### src/rtl/phase_packer_pkg.sv
// Shared types and constants for the phase_packer frame serialiser.
// Frame length depends on PHASE_PACKER_CHKSUM_EN (15 bytes with checksum, 14 without).
package phase_packer_pkg;

  typedef enum logic [2:0] {
    ST_IDLE = 3'd0,
    ST_HDR  = 3'd1,
    ST_SEQ  = 3'd2,
    ST_DATA = 3'd3,
    ST_CHK  = 3'd4
  } state_t;

  localparam int FRAME_LEN_CHK   = 15;
  localparam int FRAME_LEN_NOCHK = 14;
  localparam int DATA_BYTES      = 12;
  localparam int K_CLAMP         = 15;

  // Window exponents above K_CLAMP behave as K_CLAMP.
  function automatic logic [3:0] clamp_k(input logic [9:0] k);
    return (k > 10'(K_CLAMP)) ? 4'(K_CLAMP) : k[3:0];
  endfunction

endpackage

### src/rtl/phase_window_timer.sv
// Counts enabled samples to find each completed 2^K window, then delays
// the terminal pulse by CAPTURE_DELAY cycles to produce the snapshot strobe.
module phase_window_timer
  import phase_packer_pkg::*;
#(
  parameter int CAPTURE_DELAY = 8
) (
  input  logic       clock,
  input  logic       reset,
  input  logic       enable,
  input  logic [9:0] k,
  output logic       snapshot
);

  logic [3:0]  keff;
  logic [15:0] limit;
  logic [15:0] count;
  logic        terminal;

  assign keff     = clamp_k(k);
  assign limit    = (16'd1 << keff) - 16'd1;
  assign terminal = enable && (count == limit);

  // A limit lowered below the current count is only reached after the natural 16-bit wrap.
  always_ff @(posedge clock or negedge reset) begin
    if (!reset) begin
      count <= '0;
    end else if (enable) begin
      count <= terminal ? 16'd0 : count + 16'd1;
    end
  end

  generate
    if (CAPTURE_DELAY == 0) begin : g_nodly
      assign snapshot = terminal;
    end else begin : g_dly
      logic [15:0] dly;
      logic        armed;

      // A fresh terminal pulse restarts the countdown so only the latest window is captured.
      always_ff @(posedge clock or negedge reset) begin
        if (!reset) begin
          dly   <= '0;
          armed <= 1'b0;
        end else if (terminal) begin
          dly   <= 16'(CAPTURE_DELAY);
          armed <= 1'b1;
        end else if (armed) begin
          dly <= dly - 16'd1;
          if (dly == 16'd1) armed <= 1'b0;
        end
      end

      assign snapshot = armed && (dly == 16'd1) && !terminal;
    end
  endgenerate

endmodule

### src/rtl/phase_packer.sv
// Snapshots six signed mean phase differences per window and streams them as a
// framed byte sequence; checksum byte present only with PHASE_PACKER_CHKSUM_EN.
module phase_packer
  import phase_packer_pkg::*;
#(
  parameter int         CAPTURE_DELAY = 8,
  parameter logic [7:0] HEADER        = 8'hA5
) (
  input  logic        clock,
  input  logic        reset,
  input  logic        enable,
  input  logic [9:0]  K,
  input  logic [15:0] diff_phase_1,
  input  logic [15:0] diff_phase_2,
  input  logic [15:0] diff_phase_3,
  input  logic [15:0] diff_phase_4,
  input  logic [15:0] diff_phase_5,
  input  logic [15:0] diff_phase_6,
  output logic [7:0]  tx_data,
  output logic        tx_valid,
  input  logic        tx_ready,
  output logic        busy,
  output logic [7:0]  drop_cnt,
  output logic        overrun
);

  state_t             state;
  logic [3:0]         idx;
  logic [7:0]         seq;
  logic [7:0]         chk;
  logic signed [15:0] snap_p0 [6];
  logic [7:0]         data_bytes [DATA_BYTES];
  logic [3:0]         nidx;
  logic [7:0]         nxt_byte;
  logic               snapshot;
  logic               hs;
  logic               last_byte;
  logic               accept;

  function automatic logic [7:0] sat_inc8(input logic [7:0] v);
    return (v == 8'hFF) ? 8'hFF : v + 8'd1;
  endfunction

  phase_window_timer #(
    .CAPTURE_DELAY(CAPTURE_DELAY)
  ) u_timer (
    .clock   (clock),
    .reset   (reset),
    .enable  (enable),
    .k       (K),
    .snapshot(snapshot)
  );

  assign hs   = tx_valid && tx_ready;
  assign busy = (state != ST_IDLE);

`ifdef PHASE_PACKER_CHKSUM_EN
  assign last_byte = (state == ST_CHK);
`else
  assign last_byte = (state == ST_DATA) && (idx == 4'(DATA_BYTES - 1));
`endif

  // A window may start a frame when idle or exactly as the previous frame's last byte leaves.
  assign accept = snapshot && ((state == ST_IDLE) || (last_byte && hs));

  always_comb begin
    for (int j = 0; j < 6; j++) begin
      data_bytes[2*j]   = snap_p0[j][15:8];
      data_bytes[2*j+1] = snap_p0[j][7:0];
    end
    nidx     = (state == ST_DATA) ? idx + 4'd1 : 4'd0;
    nxt_byte = (nidx < 4'(DATA_BYTES)) ? data_bytes[nidx] : 8'h00;
  end

  // Stage p0: snapshot of the phase inputs
  always_ff @(posedge clock) begin
    if (accept) begin
      snap_p0[0] <= diff_phase_1;
      snap_p0[1] <= diff_phase_2;
      snap_p0[2] <= diff_phase_3;
      snap_p0[3] <= diff_phase_4;
      snap_p0[4] <= diff_phase_5;
      snap_p0[5] <= diff_phase_6;
    end
  end

  // Frame FSM: each byte is registered one cycle ahead of the state that presents it
  always_ff @(posedge clock or negedge reset) begin
    if (!reset) begin
      state    <= ST_IDLE;
      idx      <= '0;
      seq      <= '0;
      chk      <= '0;
      tx_data  <= '0;
      tx_valid <= 1'b0;
      drop_cnt <= '0;
      overrun  <= 1'b0;
    end else begin
      overrun <= 1'b0;
      if (snapshot && !accept) begin
        overrun  <= 1'b1;
        drop_cnt <= sat_inc8(drop_cnt);
      end
      if (last_byte && hs) seq <= seq + 8'd1;

      if (accept) begin
        state    <= ST_HDR;
        tx_data  <= HEADER;
        tx_valid <= 1'b1;
      end else if (last_byte && hs) begin
        state    <= ST_IDLE;
        tx_valid <= 1'b0;
      end else if (hs) begin
        unique case (state)
          ST_HDR: begin
            state   <= ST_SEQ;
            tx_data <= seq;
            chk     <= seq;
          end
          ST_SEQ: begin
            state   <= ST_DATA;
            idx     <= 4'd0;
            tx_data <= nxt_byte;
            chk     <= chk ^ nxt_byte;
          end
          ST_DATA: begin
            if (idx == 4'(DATA_BYTES - 1)) begin
`ifdef PHASE_PACKER_CHKSUM_EN
              state   <= ST_CHK;
              tx_data <= chk;
`else
              state    <= ST_IDLE;
              tx_valid <= 1'b0;
`endif
            end else begin
              idx     <= nidx;
              tx_data <= nxt_byte;
              chk     <= chk ^ nxt_byte;
            end
          end
          default: begin
            state    <= ST_IDLE;
            tx_valid <= 1'b0;
          end
        endcase
      end
    end
  end

endmodule
### config.mk
export PLATFORM = ihp-sg13g2
export DESIGN_NAME = phase_packer
export DESIGN_NICKNAME = d
export VERILOG_FILES = /design/src/rtl/phase_packer_pkg.sv /design/src/rtl/phase_window_timer.sv /design/src/rtl/phase_packer.sv
export SDC_FILE = /design/constraint.sdc
export NUM_CORES = 1
export LEC_CHECK = 0
export ABC_AREA = 1
export BUFFER_PORTS_ARGS = -buffer_cell sg13g2_buf_2
export CAP_MARGIN = 20
export CORE_MARGIN = 18
export CORE_UTILIZATION = 60
export CTS_CLUSTER_DIAMETER = 80
export CTS_CLUSTER_SIZE = 8
export DETAILED_ROUTE_END_ITERATION = 12
export GPL_TIMING_DRIVEN = 0
export PLACE_DENSITY = 0.85
export SYNTH_ARGS = -nofsm -noshare
export SYNTH_HDL_FRONTEND = slang
export SYNTH_SLANG_ARGS = --single-unit
export TNS_END_PERCENT = 20
### constraint.sdc
create_clock -name clock -period 2.2 [get_ports clock]
set_input_delay 0.11 -clock clock [delete_from_list [all_inputs] [get_ports clock]]
set_output_delay 0.11 -clock clock [all_outputs]
set_load 0.05 [all_outputs]
==> results of run 1 <==
sequential cells by signal (all words and copies together) (netlist names):
register and flops:
snap_p0 96, u_timer.count 16, u_timer.g_dly.dly 16, drop_cnt 8, seq 8, tx_data 8
idx 4, state 2, overrun 1, tx_valid 1, u_timer.g_dly.armed 1
area by class of cell:
cell class	count	area (sq um)
flip-flops and latches	161	7890
fillers	874	4490
inverters	129	717
multi-input cells	661	6350
tie cells	96	697
clock inverters	1	5.44
repair buffers	280	3190
clock buffers	49	1500
plain buffers	42	920
power by group through the flow:
stage                     sequential, mW  clock, mW  combinational (mW)
after floorplan                     3.91          0               0.174
after global placement              3.93          0               0.287
after detailed placement            3.93          0               0.299
after CTS                           3.90       3.15               0.406
after global routing                3.90       3.31               0.461
final                               3.90       3.17               0.424
placed cells by master (no fill, tap or decap), drive strengths merged:
master and n:
a21oi 80, a22oi 14, and2 3, and3 1, buf 274, dfrbpq 161, dlygate4sd3 97, inv 130
mux2 43, nand2 188, nand2b 15, nand3 55, nand3b 6, nand4 14, nor2 81, nor2b 8
nor3 29, nor4 7, o21ai 104, tiehi 96, xnor2 12, xor2 1
how the worst max path moves through the flow:
stage                                    start                       end  slack [ns]  depth (start not counted)
final                       idx[0]$_DFFE_PN0P_    tx_data[7]$_DFFE_PN0P_        0.09                         17
after global routing        idx[0]$_DFFE_PN0P_    tx_data[7]$_DFFE_PN0P_        0.01                         17
after detailed placement                  K[9]   snap_p0[0][2]$_DFFE_PP_       -0.67                         19
after global placement                    K[9]  snap_p0[1][10]$_DFFE_PP_        0.23                         14
after floorplan                           K[9]  snap_p0[1][10]$_DFFE_PP_        0.66                         13
after CTS                 state[1]$_DFFE_PN0P_  snap_p0[1][10]$_DFFE_PP_        0.04                         15
tightest hold or removal path, delay by kind of cell:
kind | cells | cell delay (ns)
and+or+nand+nor | 2 | 0.19
buffers and inverters | 1 | 0.06
xor gates and xnor gates | 1 | 0.05
per-layer routing:
metal   wire (microns)  track usage  part of all wire  vias to the layer above
Metal1               -            -                 -                     4157
Metal2           20100        0.351              0.51                     3932
Metal3           15600        0.191              0.39                      475
Metal4            3850       0.0218             0.097                       10
Metal5              75            0            0.0019                        -
synth_stat cells:
library cell	n	area (sq um)
buf_2	5	45.4
buf_8	5	118
and3_1	1	12.7
nor4_1	6	65.3
nand2_2	58	631
nand2_1	130	943
inv_8	1	18.1
nand4_1	14	152
and2_1	3	27.2
nor2_1	75	544
nand2b_1	15	136
xor2_1	1	14.5
nand3_1	55	499
buf_4	4	58.1
tiehi	1	7.26
nor2_2	6	65.3
nor3_2	3	49.0
nor4_2	1	21.8
nor3_1	26	236
mux2_1	43	780
nor2b_1	7	63.5
nor2b_2	1	12.7
a21oi_1	80	726
inv_1	128	697
dfrbpq_1	161	7890
buf_1	15	109
xnor2_1	12	174
o21ai_1	104	943
nand3b_1	6	76.2
buf_16	13	590
a22oi_1	14	152
stage by stage:
stage	cells	setup TNS, ns	util
CTS	1413	0	0.822
finish	1419	0	0.826
floorplan	1089	0	-
global route	1419	0	0.826
detailed placement	1266	-33.40	0.701
global placement	1216	0	0.687
logic make-up (layout without fill, tap and decap cells):
logic type | Yosys count | count (layout)
flip-flops | 161 | 161
AO/OA/AOI/OAI | 198 | 198
multiplexers | 43 | 43
other | 1 | 96
buffers and inverters | 171 | 501
AND/OR/NAND/NOR | 407 | 407
XOR/XNOR | 13 | 13
repair_timing:
| item | 4_1_cts | 5_1_grt |
|---|---|---|
| setup buffers | 0 | 6 |
| setup endpoints to repair | 58 | 62 |
| endpoints found under the hold margin | 97 | 0 |
| hold buffers | 97 | 0 |
| pin swaps | 0 | 2 |
| gates resized for setup | 8 | 14 |
==> impl_metrics.py, run 1 <==
metrics = {
    "outcome": {
        "outcome": "finished, violations left",
        "violations": "fanout limit",
    },
    "drt": {
        "vias_per_cell": 6.04,
        "wl_microns": 39600,
        "post_drt_wl_per_cell_microns": 27.9,
        "dr_total_vias": 8574,
        "drt_iter0_drc": 712,
        "drtPass1Iterations": 5,
        "drc": 0,
        "postRouteAntennaNets": 0,
    },
    "setup_path": {
        "category_of_cells_accounting_for_the_largest_share_of_critical_path_delay": "simple AND/OR/NAND/NOR gates",
        "cp_common_cell": "nand2_1",
        "worstSetupPathType": "reg -> reg",
        "r2r-end": "tx_data[7]$_DFFE_PN0P_",
        "cpPeakStageDelay_ns": 0.22,
        "timing.critical_path.cells": "nand2_1 > inv_1 > nand2_1 > nand2_2 > nor2_1 > buf_2 > buf_1 > inv_2 > buf_2 > buf_2 > a22oi_1 > nand2_1 > nand3_1 > nand3_1 > nand3_1 > a22oi_1 > nand2_1",
        "worst-path-buf-inv": 6,
        "logic_depth_of_the_worst_register_to_register_path": 17,
        "worstSetupEndpointType": "register",
        "r2r_slack_ns": 0.09,
        "path_max_fanout": 8,
        "cp_slowest_cell": "dfrbpq_1",
        "worst-endpoint-arrival_ns": 2.35,
        "worstPathRequired_ns": 2.44,
        "cp-start-kind": "register",
        "rr_startpoint": "idx[0]$_DFFE_PN0P_",
    },
    "synthesis": {
        "ys_types": 31,
        "synthesized_cell_area_sq_um": 15900,
        "synth.ff_latch_count": 161,
        "yosys.area_share.xor_xnor": 0.0119,
        "synth_comb_area_leader": "simple AND/OR/NAND/NOR gates",
        "synth_sequential_area_ratio": 0.497,
        "postSynthCellCount": 994,
        "mean_post_synth_cell_area_sq_um": 16.0,
        "synth-warning-count": 1,
        "compound_cell_area_share_of_the_yosys_netlist": 0.115,
        "synth-simple-area-share": 0.223,
        "post_synth_mux_area_share": 0.0492,
    },
    "worst_hold_path": {
        "holdCritStartpoint": "tx_ready",
        "hold_class": "in -> reg",
        "worst_hold_path.num_cells": 4,
        "timing.hold.worst_endpoint": "seq[0]$_DFFE_PN0P_",
    },
    "pwr": {
        "internal_power_mw": 6.24,
        "total_power_mw": 7.49,
        "power.switching_fraction": 0.167,
        "power_density_nw_per_um2": 352,
        "power.share.sequential": 0.521,
        "power.net_switching_mw": 1.25,
        "share_clk_of_total_power": 0.423,
        "vdd_drop_max_mv": 8.36,
        "combPwrFrac": 0.057,
        "power.static_leakage_nw": 492,
    },
    "floorplanning": {
        "dieArea_sq_um": 39400,
        "design.core.area_sq_um": 25800,
        "floorplan.tapcells": 0,
        "boundaryPins": 129,
        "fp.dieH_microns": 199,
        "die-width_microns": 199,
        "floorplan.initialDensity": 0.616,
        "fp-row-count": 42,
    },
    "sta": {
        "finalCriticalPeriod_ns": 2.11,
        "fmaxAchievable_mhz": 474,
        "slew_viol_final": 0,
        "worst_hold_slack_ns": 0.0745,
        "report.final.hold_viol_count": 0,
        "grt_setup_unrepaired": "false",
        "clock-skew-final_ns": 0.00848,
        "period_share": 0.959,
        "final.setup.worst_slack_ns": 0.0896,
        "number_of_max_fanout_violations_in_the_final_report": 1,
        "finalSetupViolations": 0,
        "worst_slew_margin_rel": 0.849,
        "timing_worst_slew_pin_value_ns": 0.379,
    },
    "grt": {
        "grt_start_max_net_pins": 17,
        "grt_pass1_vias": 8478,
        "grt_antenna_before_repair": 0,
        "global_route.overflow_total": 0,
        "global_route_wire_length_before_repair_microns": 60400,
        "globalRouteTotalUtil": 0.136,
    },
    "cells_and_area": {
        "finish.instance_area_sq_um": 21300,
        "insertedDiodeCount": 0,
        "layout-drive-gt1-share": 0.207,
        "nets": 1530,
        "area.growth.synth_to_final_pct": 34.1,
    },
    "placed_design": {
        "port_buffers": 127,
        "placed_area_sq_um": 18100,
        "hpwl_microns": 26400,
        "final_weighted_congestion_of_routability_driven_global_placement": 0.525,
        "pre_cts_slack_ns": -0.668,
    },
    "clocking": {
        "cts_htree_levels": 5,
        "tritoncts.num_buffers": 49,
        "clock_edge_transition_at_the_registers_on_the_reported_setup_and_hold_paths_ns": 0.03,
        "ctsRootBufferMaster": "buf_8",
        "cts_tree": "built",
        "worstSkewPairLatency_ns": 0.38,
        "cts_buffer_depth": 3,
        "clock_sink_count": 161,
    },
    "flow_run": {
        "drv.max_cap_violation_count": 0,
    },
}
Power figures use the tool's default switching activity.
==> run 2, diff against run 1 <==
--- a/config.mk
+++ b/config.mk
@@ -6,15 +6,18 @@
 export NUM_CORES = 1
 export LEC_CHECK = 0
 export ABC_AREA = 1
+export ABC_CLOCK_PERIOD_IN_PS = 1700
 export BUFFER_PORTS_ARGS = -buffer_cell sg13g2_buf_2
 export CAP_MARGIN = 20
+export CELL_PAD_IN_SITES_DETAIL_PLACEMENT = 2
+export CELL_PAD_IN_SITES_GLOBAL_PLACEMENT = 2
 export CORE_MARGIN = 18
-export CORE_UTILIZATION = 60
+export CORE_UTILIZATION = 35
 export CTS_CLUSTER_DIAMETER = 80
 export CTS_CLUSTER_SIZE = 8
 export DETAILED_ROUTE_END_ITERATION = 12
 export GPL_TIMING_DRIVEN = 0
-export PLACE_DENSITY = 0.85
+export PLACE_DENSITY_LB_ADDON = 0.1
 export SYNTH_ARGS = -nofsm -noshare
 export SYNTH_HDL_FRONTEND = slang
 export SYNTH_SLANG_ARGS = --single-unit
==> constraint.sdc (replaced) <==
create_clock -name clock -period 1.7 [get_ports clock]
set_input_delay 0.085 -clock clock [delete_from_list [all_inputs] [get_ports clock]]
set_output_delay 0.085 -clock clock [all_outputs]
set_load 0.05 [all_outputs]
==> run 2 against run 1 <==
  * The flow finishes with violations (fanout limit, setup timing)
  * Via count shrank 1.3%
  * Design area grew 10%
  * Die area grew 57%
  * Setup slack lost 0.13 ns
  * Cell count grew 8.7%
  * Sequential power grew 30%
  * First-iteration DRC count shrank 47%
  * Utilization shrank 30 points
  * Sequential share of layout area shrank 3.3 points
  * Global-route usage shrank 3.7 points
  * Largest cell class unchanged
  * Highest routed layer unchanged
==> impl_metrics.py, run 2 (same netlist as run 1, synthesis figures left out) <==
metrics = {
    "drt": {
        "postRouteAntennaNets": 0,
        "drc": 0,
        "wl_microns": 47600,
        "dr_total_vias": 8463,
        "drt_iter0_drc": 375,
        "post_drt_wl_per_cell_microns": 30.9,
        "drtPass1Iterations": 4,
        "vias_per_cell": 5.48,
    },
    "cells_and_area": {
        "most_frequent_cells_in_the_layout": "buf_2, dfrbpq_1, buf_1",
        "top_regs": "snap_p0 (96), u_timer.count (16), u_timer.g_dly.dly (16)",
        "final_cell_count_no_fill": 1543,
        "layout_commonest_cell": "buf_2",
        "layout-drive-gt1-share": 0.277,
        "insertedDiodeCount": 0,
        "largest_reg_flops": 96,
        "utilization": 0.522,
        "largest-register": "snap_p0",
        "area.growth.synth_to_final_pct": 47.9,
        "nets": 1654,
        "finish.instance_area_sq_um": 23400,
    },
    "floorplanning": {
        "fp.dieH_microns": 249,
        "fp-row-count": 56,
        "floorplan.tapcells": 0,
        "die-width_microns": 249,
        "design.core.area_sq_um": 44900,
        "floorplan.initialDensity": 0.353,
        "dieArea_sq_um": 61900,
        "boundaryPins": 129,
    },
    "worst_hold_path": {
        "hold_class": "in -> reg",
    },
    "sta": {
        "number_of_max_fanout_violations_in_the_final_report": 1,
        "timing_worst_slew_pin_value_ns": 0.296,
        "slew_viol_final": 0,
        "worst_hold_slack_ns": 0.0702,
        "final.setup.worst_slack_ns": -0.0435,
        "fmaxAchievable_mhz": 574,
        "grt_setup_unrepaired": "true",
        "finalSetupViolations": 26,
        "clock-skew-final_ns": 0.00746,
        "period_share": 1.03,
        "setup_tns_ns": -0.458,
        "finalCriticalPeriod_ns": 1.74,
        "worst_slew_margin_rel": 0.882,
        "report.final.hold_viol_count": 0,
    },
    "setup_path": {
        "worstSetupEndpointType": "register",
        "worstPathRequired_ns": 1.95,
        "timing.critical_path.cells": "buf_16 > nor2_2 > nand3_1 > nor2_2 > nand3_1 > buf_1 > nand3_1 > nand2_2 > nand2_2 > nor2_2 > nand3_1 > nand3_1 > buf_8 > buf_2 > buf_16 > buf_16 > buf_16 > buf_16 > mux2_1",
        "cp-start-kind": "primary input",
        "worst-path-buf-inv": 8,
        "worstSetupPathType": "in -> reg",
        "worst-endpoint-arrival_ns": 1.99,
        "path_max_fanout": 8,
        "cp_slowest_cell": "nand3_1",
        "category_of_cells_accounting_for_the_largest_share_of_critical_path_delay": "simple AND/OR/NAND/NOR gates",
        "cpPeakStageDelay_ns": 0.19,
    },
    "pwr": {
        "power.static_leakage_nw": 1520,
        "total_power_mw": 9.87,
        "power_density_nw_per_um2": 421,
        "vdd_drop_max_mv": 10.3,
    },
    "clocking": {
        "clock_edge_transition_at_the_registers_on_the_reported_setup_and_hold_paths_ns": 0.03,
        "ctsRootBufferMaster": "buf_8",
        "cts_htree_levels": 5,
        "cts_buffer_depth": 3,
        "tritoncts.num_buffers": 49,
        "worstSkewPairLatency_ns": 0.37,
        "cts_tree": "built",
        "clock_sink_count": 161,
    },
    "grt": {
        "grt_pass1_vias": 9084,
        "global_route.overflow_total": 0,
        "globalRouteTotalUtil": 0.0983,
        "grt_start_max_net_pins": 17,
        "gr-usage-metal2": 0.265,
        "global_route_wire_length_before_repair_microns": 69100,
        "gr-max-usage-layer": "Metal2",
        "grt_antenna_before_repair": 0,
        "grt_util_metal4": 0.00127,
        "gr-usage-metal3": 0.141,
    },
    "placed_design": {
        "hpwl_microns": 32900,
        "dp_cells": 1268,
        "final_weighted_congestion_of_routability_driven_global_placement": 0.502,
        "pre_cts_slack_ns": -1.28,
        "placed_area_sq_um": 18100,
        "port_buffers": 127,
    },
    "outcome": {
        "violations": "fanout limit, setup timing",
        "outcome": "finished, violations left",
    },
    "flow_run": {
        "drv.max_cap_violation_count": 0,
    },
}
==> run 2: where the power goes <==
part / total, mW / switching, mW / internal, mW
Sequential: 5.06 / 0.0600 / 5.00
Combinational: 0.692 / 0.333 / 0.359
Clock: 4.12 / 1.32 / 2.79
==> run 2: layout make-up <==
class	count	area [sq um]
clock buffer	49	1500
fill	2766	21500
multi-input combinational	661	6600
timing repair buffer	407	5130
buffer	39	853
inverter	129	755
sequential	161	7910
clock inverter	1	5.44
tie	96	697
==> run 2: routing by layer <==
layer   part of all wire  vias up  routed length [microns]
Metal5           0.00015        -                        7
Metal4             0.021        2                      990
Metal3              0.39      108                    18400
Metal2              0.59     3942                    28200
Metal1                 -     4411                        -
==> run 2: worst reg2reg max path, delay by kind of cell (launching register included) <==
family / cells / stage delay [ns]
compound gates: 1 / 0.18
buf+inv: 7 / 0.56
flops: 1 / 0.20
simple gates: 7 / 0.62
==> run 2: timing repair <==
| item | CTS | global route |
|---|---|---|
| resized for setup | 136 | 93 |
| cloned | 0 | 0 |
| hold endpoints to repair | 98 | 0 |
| pin swaps | 32 | 57 |
| setup endpoints to repair | 130 | 128 |
| setup buffers | 39 | 93 |
| hold buffers | 97 | 0 |
==> run 2: path summary, 6_finish.rpt <==
path / start / end / slack [ns] / cells past startpoint
hold / removal: tx_ready / state[0]$_DFFE_PN0P_ / 0.07 / 5
min in group asynchronous: reset / tx_data[2]$_DFFE_PN0P_ / 0.14 / 2
setup / recovery: K[7] / snap_p0[1][14]$_DFFE_PP_ / -0.04 / 19
max in group asynchronous: reset / u_timer.count[13]$_DFFE_PN0P_ / 1.21 / 3
hold reg to reg: seq[1]$_DFFE_PN0P_ / seq[1]$_DFFE_PN0P_ / 0.29 / 2
setup reg to reg: u_timer.count[5]$_DFFE_PN0P_ / snap_p0[2][3]$_DFFE_PP_ / -0.02 / 15
==> run 3, diff against run 2 <==
--- a/config.mk
+++ b/config.mk
@@ -16,8 +16,8 @@
 export CTS_CLUSTER_DIAMETER = 80
 export CTS_CLUSTER_SIZE = 8
 export DETAILED_ROUTE_END_ITERATION = 12
-export GPL_TIMING_DRIVEN = 0
 export PLACE_DENSITY_LB_ADDON = 0.1
+export RECOVER_POWER = 100
 export SYNTH_ARGS = -nofsm -noshare
 export SYNTH_HDL_FRONTEND = slang
 export SYNTH_SLANG_ARGS = --single-unit
==> run 3 against run 2 <==
  * The run ends with fanout limit unresolved
  * Global-route usage fell by 0.79 points
  * Design area down 6.9%
  * Clock-buffer cell count unchanged
  * Combinational power shrank 12%
  * Largest power group unchanged
  * First-iteration DRC count shrank 13%
==> impl_metrics.py, run 3 (same netlist as run 1, synthesis figures left out) <==
metrics = {
    "worst_hold_path": {
        "timing.hold.worst_endpoint": "state[0]$_DFFE_PN0P_",
        "hold_class": "in -> reg",
        "holdCritStartpoint": "tx_ready",
        "worst_hold_path.num_cells": 5,
    },
    "drt": {
        "drc": 0,
        "postRouteAntennaNets": 0,
        "post_drt_wl_per_cell_microns": 27.9,
        "vias_per_cell": 5.37,
        "wl_microns": 41700,
        "drt_iter0_drc": 327,
        "dr_total_vias": 8017,
        "drtPass1Iterations": 4,
    },
    "setup_path": {
        "r2r-end": "u_timer.count[15]$_DFFE_PN0P_",
        "cp_common_cell": "nand2_2",
        "logic_depth_of_the_worst_register_to_register_path": 14,
        "rr_startpoint": "u_timer.count[0]$_DFFE_PN0P_",
        "r2r_slack_ns": 0.09,
        "worstPathRequired_ns": 1.95,
        "worstSetupEndpointType": "register",
        "timing.critical_path.cells": "nand2_2 > inv_2 > nand2_2 > nor3_2 > nand2_2 > nor3_2 > nand2_2 > nor4_2 > nand2_2 > nor2_2 > nand2_2 > nor2b_2 > and2_1 > nor3_2",
        "path_max_fanout": 3,
        "cpPeakStageDelay_ns": 0.19,
        "worst-endpoint-arrival_ns": 1.86,
        "cp-start-kind": "register",
        "cp_slowest_cell": "dfrbpq_2",
        "worstSetupPathType": "reg -> reg",
    },
    "grt": {
        "grt_antenna_before_repair": 0,
        "global_route.overflow_total": 0,
        "grt_start_max_net_pins": 17,
        "grt_pass1_vias": 8934,
        "global_route_wire_length_before_repair_microns": 64500,
        "globalRouteTotalUtil": 0.0905,
    },
    "outcome": {
        "outcome": "finished, violations left",
        "violations": "fanout limit",
    },
    "pwr": {
        "share_clk_of_total_power": 0.419,
        "power.static_leakage_nw": 1570,
        "combPwrFrac": 0.063,
        "power.net_switching_mw": 1.66,
        "total_power_mw": 9.77,
        "vdd_drop_max_mv": 9.56,
        "power.share.sequential": 0.518,
        "power.switching_fraction": 0.169,
        "internal_power_mw": 8.11,
        "power_density_nw_per_um2": 448,
    },
    "floorplanning": {
        "floorplan.tapcells": 0,
        "boundaryPins": 129,
        "floorplan.initialDensity": 0.353,
        "design.core.area_sq_um": 44900,
        "dieArea_sq_um": 61900,
        "fp.dieH_microns": 249,
        "fp-row-count": 56,
        "die-width_microns": 249,
    },
    "placed_design": {
        "dp_cells": 1338,
        "hpwl_microns": 30900,
        "final_weighted_congestion_of_routability_driven_global_placement": 0.502,
        "port_buffers": 128,
    },
    "sta": {
        "timing_worst_slew_pin_value_ns": 0.347,
        "slew_viol_final": 0,
        "clock-skew-final_ns": 0.00800,
        "fmaxAchievable_mhz": 620,
        "finalSetupViolations": 0,
        "worst_hold_slack_ns": 0.0886,
        "period_share": 0.948,
        "grt_setup_unrepaired": "true",
        "number_of_max_fanout_violations_in_the_final_report": 1,
        "report.final.hold_viol_count": 0,
        "setup_tns_ns": 0,
        "finalCriticalPeriod_ns": 1.61,
        "worst_slew_margin_rel": 0.862,
    },
    "cells_and_area": {
        "largest_reg_flops": 96,
        "utilization": 0.486,
        "nets": 1605,
        "insertedDiodeCount": 0,
        "largest-register": "snap_p0",
        "top_regs": "snap_p0 (96), u_timer.count (16), u_timer.g_dly.dly (16)",
        "area.growth.synth_to_final_pct": 37.6,
        "most_frequent_cells_in_the_layout": "dfrbpq_1, buf_1, buf_2",
        "layout-drive-gt1-share": 0.214,
        "layout_commonest_cell": "dfrbpq_1",
        "final_cell_count_no_fill": 1494,
    },
    "clocking": {
        "cts_tree": "built",
        "cts_htree_levels": 5,
        "worstSkewPairLatency_ns": 0.37,
        "ctsRootBufferMaster": "buf_8",
        "tritoncts.num_buffers": 49,
        "clock_sink_count": 161,
        "clock_edge_transition_at_the_registers_on_the_reported_setup_and_hold_paths_ns": 0.03,
        "cts_buffer_depth": 3,
    },
    "flow_run": {
        "drv.max_cap_violation_count": 0,
    },
}
-- run 3: cell count changes in the layout (fill, tap and decap cells not counted), moves of 10 or more --
cell     before  now
buf_16       44   21
buf_2       151  132
inv_1       113  127
inv_2        13    2
nand2_1     106  117
nand2_2      82   71
nor2_1       57   68
nor2_2       24   13
buf_8        58   48
-- run 3: power by group through the flow --
stage	clock network [mW]	logic, mW	registers [mW]
2_1_floorplan	0	0.225	5.07
3_3_place_gp	0	0.446	5.09
3_5_place_dp	0	0.453	5.09
4_1_cts	4.14	0.593	5.05
5_1_grt	4.32	0.680	5.07
6_report	4.10	0.611	5.06
-- run 3: metal layers --
| layer | global-route usage | vias to the layer above | routed length [microns] |
|---|---|---|---|
| Metal3 | 0.131 | 44 | 16500 |
| Metal1 | - | 4311 | - |
| Metal5 | 0 | - | 0 |
| Metal2 | 0.243 | 3662 | 24900 |
| Metal4 | 0 | 0 | 245 |
-- run 3: repair_timing --
action | CTS | global route
endpoints found under the hold margin | 103 | 0
pin swaps | 1 | 18
endpoints found under the setup margin | 5 | 115
gates resized for setup | 3 | 44
hold buffers | 98 | 0
setup buffers | 0 | 8
-- run 3: through the flow --
step | worst slack (ns) | instance area (sq um)
finish | 0.0881 | 21800
global route | -0.0562 | 21800
CTS | -0.000524 | 21600
detailed placement | -0.162 | 18500
global placement | -0.123 | 18500
floorplan | 0.182 | 16500
-- run 3: final cells by class --
class / instances / area (sq um)
Timing Repair Buffer: 397 / 4530
Tie cell: 96 / 697
Clock buffer: 49 / 1500
Multi-Input combinational cell: 661 / 6470
Inverter: 129 / 719
Clock inverter: 1 / 5.44
Fill cell: 2888 / 23100
Sequential cell: 161 / 7900
-- run 3: worst max-delay path by stage --
stage                                      start                       endpoint  slack [ns]  depth (start not counted)
global route                  idx[0]$_DFFE_PN0P_         tx_data[6]$_DFFE_PN0P_       -0.06                         14
global placement                            K[9]        drop_cnt[6]$_DFFE_PN0P_       -0.12                         16
detailed placement                          K[9]        drop_cnt[4]$_DFFE_PN0P_       -0.16                         16
finish              u_timer.count[0]$_DFFE_PN0P_  u_timer.count[15]$_DFFE_PN0P_        0.09                         14
CTS                 u_timer.count[0]$_DFFE_PN0P_  u_timer.count[15]$_DFFE_PN0P_     -0.0005                         14
floorplan                                   K[9]       snap_p0[1][10]$_DFFE_PP_        0.18                         13
-- run 3: critical path, delay by kind of cell (launching register included) --
| kind | cells | cell delay [ns] |
|---|---|---|
| buffers and inverters | 1 | 0.04 |
| DFF | 1 | 0.19 |
| and+or+nand+nor | 13 | 1.26 |
